## config.mk

```make
export PLATFORM = asap7
export DESIGN_NAME = note_sequencer
export DESIGN_NICKNAME = d
export VERILOG_FILES = /design/src/rtl/iv_audio_pkg.sv /design/src/rtl/note_sequencer_seq_ram.sv /design/src/rtl/note_sequencer.sv
export SDC_FILE = /design/constraint.sdc
export NUM_CORES = 1
export LEC_CHECK = 0
export BUFFER_PORTS_ARGS = -buffer_cell BUFx2_ASAP7_75t_R
export CAP_MARGIN = 30
export CELL_PAD_IN_SITES_DETAIL_PLACEMENT = 1
export CELL_PAD_IN_SITES_GLOBAL_PLACEMENT = 2
export CORE_MARGIN = 1
export CORE_UTILIZATION = 38
export CORNER = TC
export CTS_CLUSTER_SIZE = 14
export DETAILED_ROUTE_END_ITERATION = 6
export PLACE_DENSITY_LB_ADDON = 0.15
export SLEW_MARGIN = 20
export SYNTH_ARGS = -nofsm -noshare
export SYNTH_HDL_FRONTEND = slang
export SYNTH_SLANG_ARGS = --single-unit
```

## constraint.sdc

```tcl
# times in ps, capacitances in fF
create_clock -name clk -period 360 [get_ports clk]
set_input_delay 72 -clock clk [delete_from_list [all_inputs] [get_ports clk]]
set_output_delay 72 -clock clk [all_outputs]
set_load 0.5 [all_outputs]
```

## src/rtl/iv_audio_pkg.sv

```systemverilog
`default_nettype none
// ============================================================================
//  Module      : iv_audio_pkg
//  Description : Shared audio types for the melody sequencer and oscillator:
//                note index type, sequence table entry and sequencer states.
//  Revision    : 1.0 - initial release
// ============================================================================
package iv_audio_pkg;

    localparam int NOTE_W = 5;
    localparam int DUR_W  = 4;

    typedef logic [NOTE_W-1:0] note_t;

    // Note code 0 is silence
    localparam note_t NOTE_REST = '0;

    typedef struct packed {
        note_t            note;
        logic [DUR_W-1:0] dur;
    } seq_entry_t;

    typedef logic [2:0] seq_state_t;

    localparam seq_state_t c_st_idle  = 3'd0;
    localparam seq_state_t c_st_fetch = 3'd1;
    localparam seq_state_t c_st_play  = 3'd2;
    localparam seq_state_t c_st_gap   = 3'd3;
    localparam seq_state_t c_st_end   = 3'd4;

endpackage
`default_nettype wire

```

## src/rtl/note_sequencer_seq_ram.sv

```systemverilog
`default_nettype none
// ============================================================================
//  Module      : seq_ram
//  Description : Melody table storage. Synchronous write, registered read,
//                read-before-write on a same-address collision. No reset.
//  Revision    : 1.0 - initial release
// ============================================================================
module seq_ram
    import iv_audio_pkg::*;
#(
    parameter int DEPTH = 16,
    parameter int AW    = $clog2(DEPTH)
) (
    input  logic          clk,
    input  logic          i_we,
    input  logic [AW-1:0] i_waddr,
    input  seq_entry_t    i_wdata,
    input  logic [AW-1:0] i_raddr,
    output seq_entry_t    o_rdata
);

    seq_entry_t r_mem [DEPTH];
    seq_entry_t r_rdata;

    // Table write and registered read; the read sees the pre-write contents
    always_ff @(posedge clk) begin
        if (i_we) begin
            r_mem[i_waddr] <= i_wdata;
        end
        r_rdata <= r_mem[i_raddr];
    end

    assign o_rdata = r_rdata;

endmodule
`default_nettype wire

```

## src/rtl/note_sequencer.sv

```systemverilog
`default_nettype none
// ============================================================================
//  Module      : note_sequencer
//  Description : Melody sequencer feeding the oscillator. Walks a table of
//                {note, duration} entries at a fixed tempo, emitting a load
//                strobe with each new note, optional rest gaps, one-shot or
//                looped playback.
//  Revision    : 1.0 - initial release
// ============================================================================
module note_sequencer
    import iv_audio_pkg::*;
#(
    parameter int TICK_CYCLES = 50_000,
    parameter int SEQ_DEPTH   = 16,
    parameter int GAP_TICKS   = 1
) (
    input  logic                         clk,
    input  logic                         rst,
    input  logic                         start,
    input  logic                         stop,
    input  logic                         loop_en,
    input  logic                         prog_we,
    input  logic [$clog2(SEQ_DEPTH)-1:0] prog_addr,
    input  note_t                        prog_note,
    input  logic [DUR_W-1:0]             prog_dur,
    output logic                         load,
    output note_t                        note,
    output logic                         busy,
    output logic                         done
);

    localparam int c_aw = $clog2(SEQ_DEPTH);
    localparam int c_pw = $clog2(TICK_CYCLES);

    localparam logic [c_pw-1:0]  c_presc_last = c_pw'(TICK_CYCLES - 1);
    localparam logic [DUR_W-1:0] c_gap_last   = DUR_W'((GAP_TICKS > 0) ? GAP_TICKS - 1 : 0);
    localparam logic [c_aw-1:0]  c_addr_last  = c_aw'(SEQ_DEPTH - 1);
    localparam bit               c_has_gap    = (GAP_TICKS > 0);

    seq_state_t       r_state;
    logic [c_aw-1:0]  r_addr;
    logic [c_pw-1:0]  r_presc;
    logic [DUR_W-1:0] r_ticks;
    logic [DUR_W-1:0] r_dur_last;
    logic             r_load;
    note_t            r_note;
    logic             r_busy;
    logic             r_done;

    logic [c_aw-1:0]  w_addr_next;
    seq_entry_t       w_rd_entry;
    seq_entry_t       w_wr_entry;
    logic             w_ram_we;
    logic             w_abort;
    logic             w_tick_wrap;
    logic             w_play_last;
    logic             w_gap_last;
    logic             w_seg_done;
    logic             w_advance;

    assign w_ram_we    = prog_we && !r_busy;
    assign w_wr_entry  = '{note: prog_note, dur: prog_dur};

    assign w_abort     = stop && (r_state != c_st_idle);
    assign w_tick_wrap = (r_presc == c_presc_last);
    assign w_play_last = w_tick_wrap && (r_ticks == r_dur_last);
    assign w_gap_last  = w_tick_wrap && (r_ticks == c_gap_last);
    assign w_seg_done  = ((r_state == c_st_play) && w_play_last) ||
                         ((r_state == c_st_gap)  && w_gap_last);
    // Leaving the current entry: end of the note when there is no gap,
    // otherwise end of the rest gap that follows it
    assign w_advance   = !w_abort &&
                         (((r_state == c_st_play) && w_play_last && !c_has_gap) ||
                          ((r_state == c_st_gap)  && w_gap_last));

    // The RAM is addressed with the next address so the entry is ready in FETCH
    always_comb begin
        w_addr_next = r_addr;
        if (!w_abort) begin
            case (r_state)
                c_st_idle: if (start && !stop) w_addr_next = '0;
                c_st_end:  if (loop_en)        w_addr_next = '0;
                default:   if (w_advance)      w_addr_next = r_addr + c_aw'(1);
            endcase
        end
    end

    seq_ram #(
        .DEPTH (SEQ_DEPTH),
        .AW    (c_aw)
    ) u_seq_ram (
        .clk     (clk),
        .i_we    (w_ram_we),
        .i_waddr (prog_addr),
        .i_wdata (w_wr_entry),
        .i_raddr (w_addr_next),
        .o_rdata (w_rd_entry)
    );

    // Tempo prescaler and tick counter, running only while a note or gap sounds
    always_ff @(posedge clk) begin
        if (rst) begin
            r_presc <= '0;
            r_ticks <= '0;
        end else if (((r_state == c_st_play) || (r_state == c_st_gap)) &&
                     !w_abort && !w_seg_done) begin
            if (w_tick_wrap) begin
                r_presc <= '0;
                r_ticks <= r_ticks + DUR_W'(1);
            end else begin
                r_presc <= r_presc + c_pw'(1);
            end
        end else begin
            r_presc <= '0;
            r_ticks <= '0;
        end
    end

    // Playback state machine and registered oscillator-side outputs
    always_ff @(posedge clk) begin
        if (rst) begin
            r_state    <= c_st_idle;
            r_addr     <= '0;
            r_dur_last <= '0;
            r_load     <= 1'b0;
            r_note     <= NOTE_REST;
            r_busy     <= 1'b0;
            r_done     <= 1'b0;
        end else begin
            r_addr <= w_addr_next;
            r_load <= 1'b0;
            r_done <= 1'b0;
            if (w_abort) begin
                r_load  <= 1'b1;
                r_note  <= NOTE_REST;
                r_busy  <= 1'b0;
                r_state <= c_st_idle;
            end else begin
                case (r_state)
                    c_st_idle: begin
                        if (start && !stop) begin
                            r_busy  <= 1'b1;
                            r_state <= c_st_fetch;
                        end
                    end
                    c_st_fetch: begin
                        if (w_rd_entry.dur != '0) begin
                            r_load     <= 1'b1;
                            r_note     <= w_rd_entry.note;
                            r_dur_last <= w_rd_entry.dur - DUR_W'(1);
                            r_state    <= c_st_play;
                        end else begin
                            r_state <= c_st_end;
                        end
                    end
                    c_st_play: begin
                        if (w_play_last) begin
                            if (c_has_gap) begin
                                r_load  <= 1'b1;
                                r_note  <= NOTE_REST;
                                r_state <= c_st_gap;
                            end else if (r_addr == c_addr_last) begin
                                r_state <= c_st_end;
                            end else begin
                                r_state <= c_st_fetch;
                            end
                        end
                    end
                    c_st_gap: begin
                        if (w_gap_last) begin
                            r_state <= (r_addr == c_addr_last) ? c_st_end : c_st_fetch;
                        end
                    end
                    c_st_end: begin
                        if (loop_en) begin
                            r_state <= c_st_fetch;
                        end else begin
                            r_load  <= 1'b1;
                            r_note  <= NOTE_REST;
                            r_done  <= 1'b1;
                            r_busy  <= 1'b0;
                            r_state <= c_st_idle;
                        end
                    end
                    default: begin
                        r_busy  <= 1'b0;
                        r_state <= c_st_idle;
                    end
                endcase
            end
        end
    end

    assign load = r_load;
    assign note = r_note;
    assign busy = r_busy;
    assign done = r_done;

endmodule
`default_nettype wire

```

==> run_results.csv, run 1 <==
group,metric,value,unit
status,status,"complete, but fails checks",
status,violations,"setup timing",
global_route,overflow,0,
flow_run,maxCapViolCount,0,
timing,slew_violations,0,
detailed_routing,ant_nets,0,
global_route,grt_pass1_vias,7983,
synth,yosys-top-cells-area,"DFFHQNx1 (43%), NAND2x1 (8.1%), OA21x2 (7.7%)",
detailed_routing,m3_length,1340,microns
clocking,insertion_delay,88,ps
timing,min_period_over_period,1.05,
detailed_routing,routed_wl,2970,microns
timing,setup_viol,9,
detailed_routing,viasPerCell,7.47,
detailed_routing,avgRoutedWirePerCell,2.53,microns
die,start_util,0.382,
clocking,cts_sinks,192,
synth,synthFlopType,"DFFHQNx1",
placement,portBuffers,26,
timing,rsz0062_at_grt,"yes",
placement,place_area,138,sq um
hold_path,hold_class,"input port to flip-flop",
final_layout,final_util,0.428,
setup_path,path_cells,"AND4x1 -> AND5x1 -> AND4x2 -> NOR2x1 -> AO21x2 -> BUFx6f -> AO221x1 -> AO33x2 -> AOI221x1",
clocking,clk_pin_slew,17,ps
detailed_routing,top_layer,"M5",
detailed_routing,m4_wirelength,161,microns
synth,yosys-top-cells-count,"DFFHQNx1 (192), NAND2x1 (119), OA21x2 (98), AO21x1 (97), AND2x2 (94)",
timing,worstMarginPinSlew,181,ps
global_route,grt_use_total,0.0876,
setup_path,crit_buf_inv,1,
timing,layout_min_cycle_time,377,ps
clocking,clk_path_buf_depth,2,
synth,ys_warn_count,1,
power_and_ir_drop,p_leak,136,nW
synth,synth.avg_cell_area,0.135,sq um
synth,seq_area_frac_synth,0.433,
synth,ys_seq_elements,192,
setup_path,cp_max_fo,20,
placement,dp.cells,1137,
setup_path,critical_path.top_delay_family,"simple AND/OR/NAND/NOR gates",
setup_path,end_kind,"flip-flop",
die,fp.dieArea,418,sq um
synth,yosysTopAreaCell,"DFFHQNx1",
detailed_routing,drtIter0Drc,207,
synth,synth-async-reset-ratio,0,
placement,dp_hpwl,2030,microns
synth,synth.top_cell.area_share,0.433,
detailed_routing,m2Wirelength,1430,microns
synth,synthesis.nets,978,
clocking,root_buffer,"BUFx4",
detailed_routing,first_pass_iters,4,
final_layout,final_cells,1176,
detailed_routing,drc,0,
detailed_routing,via_count,8785,
die,chipWidth,20.4,microns
final_layout,nets,1046,
synth,syn_inst,959,
setup_path,cp.arrival,448,ps
setup_path,worstPathRequired,431,ps
final_layout,synthToLayoutAreaGrowth,12.0,%
die,core_area,338,sq um
timing,hold_violations,0,
clocking,cts_buffers,17,
synth,yosysMostFrequentCell,"DFFHQNx1",
setup_path,path_class,"flip-flop to flip-flop",
global_route,grt_pass1_wl,4480,microns
global_route,grt_max_degree,25,
power_and_ir_drop,powerDensity,13700,mW/mm^2
placement,gp_congestion,0.550,
synth,synthDistinctLibCells,34,
power_and_ir_drop,vdd_drop_max,4.45,mV
timing,fin_ws,-17.1,ps
final_layout,final_area,145,sq um
die,ios,27,
die,rows,68,
final_layout,antenna_cells,0,
synth,synth_area,129,sq um
timing,skew,6.88,ps
timing,max_slew_margin,0.435,
setup_path,crit_path_start_kind,"flip-flop",
timing,fmax,2650,MHz
final_layout,drive_gt1_frac,0.379,
die,die_y,20.4,microns
setup_path,cpPeakStageDelay,56,ps
clocking,tritoncts,"built",
clocking,h-tree-depth,4,
setup_path,crit_slowest_cell,"DFFHQNx1",
-- worst paths after layout --
path / start / end / slack, ps / depth (start not counted)
setup / recovery: r_ticks[0] / u_seq_ram.o_rdata[7] / -17 / 9
hold / removal: rst / r_dur_last[3] / 22 / 3
setup reg to reg: r_ticks[0] / u_seq_ram.o_rdata[7] / -17 / 9
hold reg to reg: u_seq_ram.o_rdata[7] / note[3] / 63 / 2
-- kinds of logic (layout without fill, tap and decap cells) --
logic type | Yosys count | in the layout | share of synthesized area
buffers and inverters | 97 | 177 | 0.0483
AOI/OAI and AO/OA | 294 | 295 | 0.253
and+or+nand+nor | 365 | 365 | 0.252
DFF | 192 | 192 | 0.433
xor gates and xnor gates | 11 | 11 | 0.0138
-- worst register-to-register path, delay by kind of cell, from the launching register on --
kind,cells,stage delay (ps)
AOI/OAI and AO/OA,4,135
buffers and inverters,1,28
DFF,1,56
and+or+nand+nor,4,143
-- metrics by stage --
| step | total power [mW] | hold slack, ps | setup TNS (ps) | setup slack, ps |
|---|---|---|---|---|
| finish | 1.98 | 22.2 | -122 | -17.1 |
| floorplan | 1.40 | 59.2 | -233 | -22.1 |
| global placement | 1.47 | 65.0 | -194 | -22.5 |
| global route | 2.04 | 13.0 | -244 | -28.4 |
| CTS | 1.99 | 1.05 | -127 | -16.6 |
| detailed placement | 1.47 | 64.9 | -214 | -24.6 |
-- layer usage --
layer	vias to the layer above	track usage
M7	-	0
M6	0	0
M5	0	0.0181
M4	29	0.0189
M3	272	0.163
M2	5015	0.228
M1	3469	-
-- repair_timing --
action | in CTS | in global routing
endpoints found under the hold margin | 0 | 1
cloned | 0 | 1
hold buffers | 0 | 1
setup endpoints to repair | 11 | 12
setup buffers | 4 | 1
pin swaps | 6 | 5
resized for setup | 0 | 1
-- sequential cells by signal, summed over array words and instances, names as in the netlist --
register and cells:
note 5, r_ticks 4, r_addr 4, u_seq_ram.o_rdata 9, done 1, load 1, r_state 3, u_seq_ram.r_mem 144
r_dur_last 4, r_presc 16, busy 1
-- power breakdown --
group	switching (mW)	leakage, nW	total (mW)	internal (mW)
registers	0.101	43.3	0.989	0.887
logic	0.178	84.8	0.463	0.285
clock network	0.242	8.01	0.529	0.286
-- cells in the final DEF, fill, tap and decap left out, types with 2 or more instances in the layout --
cell type     Yosys  final
AND5x1            4      4
BUFx24            0      2
OA211x2           5      5
AND2x4            1      2
INVx3             0      3
AO221x1          37     37
AOI21x1          10     10
AO32x1            2      2
OR3x1            23     23
BUFx2            65     30
OR2x2             8      8
CKINVDCx5p33      0      2
AND2x2           94     93
INVx5             0      3
OAI21x1           6      6
AO21x1           97     97
AO33x2            9      9
NOR3x1            2      2
OR4x1             6      6
AOI221x1          9      9
BUFx3             0     75
BUFx10            0     17
XNOR2x2           4      4
INVx2             2      2
OA21x2           98     99
AND4x1            7      6
XOR2x2            6      6
INVx1            29     29
BUFx6f            0     12
OA22x2           18     18
AND3x1           33     33
DFFHQNx1        192    192
NOR2x1           66     66
NAND2x1         119    119
-- final cells by class --
cell class                      count  area [sq um]
Fill cell                        2043           193
Multi-Input combinational cell    671          67.2
Sequential cell                   192          56.0
Timing Repair Buffer              114          10.3
Clock buffer                       24          4.78
Tap cell                          136          3.97
Inverter                           31          1.39
Clock inverter                      8          1.17
Note: power is estimated with default switching activity, not from simulation.
==> inputs of run 2 (changes only) <==
--- a/config.mk
+++ b/config.mk
@@ -10,7 +10,7 @@
 export CELL_PAD_IN_SITES_DETAIL_PLACEMENT = 1
 export CELL_PAD_IN_SITES_GLOBAL_PLACEMENT = 2
 export CORE_MARGIN = 1
-export CORE_UTILIZATION = 38
+export CORE_UTILIZATION = 46
 export CORNER = TC
 export CTS_CLUSTER_SIZE = 14
 export DETAILED_ROUTE_END_ITERATION = 6
==> constraint.sdc (replaced) <==
# times in ps, capacitances in fF
create_clock -name clk -period 435 [get_ports clk]
set_input_delay 87 -clock clk [delete_from_list [all_inputs] [get_ports clk]]
set_output_delay 87 -clock clk [all_outputs]
set_load 0.5 [all_outputs]
==> run_results.csv, run 2 (synthesized netlist as in run 1, its figures left out) <==
group,metric,value,unit
status,status,"completed",
timing,max_slew_margin,0.410,
clocking,cts_buffers,17,
flow_run,maxCapViolCount,0,
setup_path,cp_max_fo,30,
timing,setup_tns,0,ps
final_layout,register_area,56.0,sq um
detailed_routing,first_pass_iters,4,
die,ios,27,
setup_path,crit_path_start_kind,"flip-flop",
global_route,grt_max_degree,38,
hold_path,hold_class,"input port to flip-flop",
placement,place_area,132,sq um
global_route,grt_pass1_vias,8170,
power_and_ir_drop,p_int,1.15,mW
power_and_ir_drop,pwr-share-seq,0.508,
timing,skew,8.16,ps
timing,layout_min_cycle_time,420,ps
clocking,root_buffer,"BUFx4",
die,rows,61,
power_and_ir_drop,clock_power_share,0.264,
global_route,overflow,0,
final_layout,nets,975,
clocking,cts_hold_buf,0,
final_layout,final_cell_mix,"DFFHQNx1 (192), NAND2x1 (119), OA21x2 (98)",
detailed_routing,drc,0,
detailed_routing,routed_wl,2720,microns
power_and_ir_drop,p_leak,121,nW
clocking,h-tree-depth,4,
timing,rsz0062_at_grt,"no",
die,chipWidth,18.8,microns
timing,worstMarginPinSlew,189,ps
global_route,grt_pass1_wl,4270,microns
final_layout,antenna_cells,0,
detailed_routing,ant_nets,0,
clocking,insertion_delay,89,ps
power_and_ir_drop,vdd_drop_max,4.40,mV
timing,whs,17.4,ps
clocking,postCtsSetupRepairBufs,0,
placement,portBuffers,26,
final_layout,drive_gt1_frac,0.332,
timing,setup_viol,0,
final_layout,largest_reg_flops,144,
final_layout,final_area,138,sq um
power_and_ir_drop,p_sw,0.463,mW
die,start_util,0.470,
global_route,grt_use_total,0.0960,
setup_path,end_kind,"flip-flop",
final_layout,fill_cells,1718,
timing,slew_violations,0,
final_layout,regMostFlops,"u_seq_ram.r_mem",
power_and_ir_drop,p_comb_frac,0.228,
die,die_y,18.8,microns
final_layout,mostFrequentLayoutCell,"DFFHQNx1",
placement,dp_hpwl,1810,microns
clocking,cts-resized-gates,0,
timing,hold_violations,0,
setup_path,cp.arrival,490,ps
power_and_ir_drop,p_sw_frac,0.287,
clocking,clk_pin_slew,20,ps
detailed_routing,drtIter0Drc,248,
die,fp.dieArea,352,sq um
final_layout,multi_input_area,67.0,sq um
die,core_area,275,sq um
setup_path,path_class,"flip-flop to flip-flop",
timing,fmax,2380,MHz
final_layout,synthToLayoutAreaGrowth,7.04,%
clocking,cts_sinks,192,
placement,gp_congestion,0.540,
setup_path,worstPathRequired,505,ps
detailed_routing,avgRoutedWirePerCell,2.49,microns
power_and_ir_drop,powerDensity,11700,mW/mm^2
detailed_routing,viasPerCell,7.76,
timing,min_period_over_period,0.965,
clocking,tritoncts,"built",
clocking,clk_path_buf_depth,2,
detailed_routing,via_count,8464,
-- run 2: cell types whose count changed in the layout (fill, tap and decap cells not counted), sizes merged --
cell     previous run  this run
BUF               138        61
INV                37        39
CKINVDC             2         7
OA21               99        98
-- run 2: power by group through the flow --
stage	logic (mW)	clock network, mW	registers, mW
global placement	0.361	0	0.838
global route	0.387	0.444	0.826
floorplan	0.335	0	0.824
CTS	0.369	0.428	0.821
finish	0.367	0.425	0.819
detailed placement	0.366	0	0.840
-- run 2: layout make-up --
type                    instances  area share
multi-input cells             670       0.485
repair buffers                 44      0.0272
flip-flops and latches        192       0.405
well taps                     122      0.0257
clock buffers                  17      0.0243
inverters                      31      0.0100
clock inverters                15      0.0236
-- run 2: layer usage --
layer | global-route usage | wire length (microns)
M6 | 0 | 3
M5 | 0.0152 | 24
M2 | 0.229 | 1180
M4 | 0.0213 | 152
M7 | 0 | 0
M3 | 0.200 | 1360
-- run 2: final timing paths --
kind / from / end / slack, ps / cells after the start
setup / recovery: r_ticks[3] / u_seq_ram.o_rdata[5] / 15 / 8
hold / removal: rst / r_dur_last[3] / 17 / 2
setup reg to reg: r_ticks[3] / u_seq_ram.o_rdata[5] / 15 / 8
hold reg to reg: u_seq_ram.o_rdata[4] / note[0] / 54 / 2
-- run 2: metrics by stage --
stage / power, mW / setup WS (ps) / util / instances
final: 1.61 / 15.1 / 0.503 / 1091
after global routing: 1.66 / 4.22 / 0.503 / 1091
after CTS: 1.62 / 18.5 / 0.503 / 1091
after detailed placement: 1.21 / 14.7 / 0.479 / 1059
after global placement: 1.20 / 17.3 / 0.479 / 1059
after floorplan: 1.16 / 44.6 / - / 959
-- run 2: worst max-delay path, stage by stage (launching register included) --
cell and delay [ps]:
DFFHQNx1 64, AND4x1 42, AND5x1 46, AND4x1 47, AOI22x1 21, OA21x2 59
AO221x1 47, AO33x2 46, AOI221x1 16
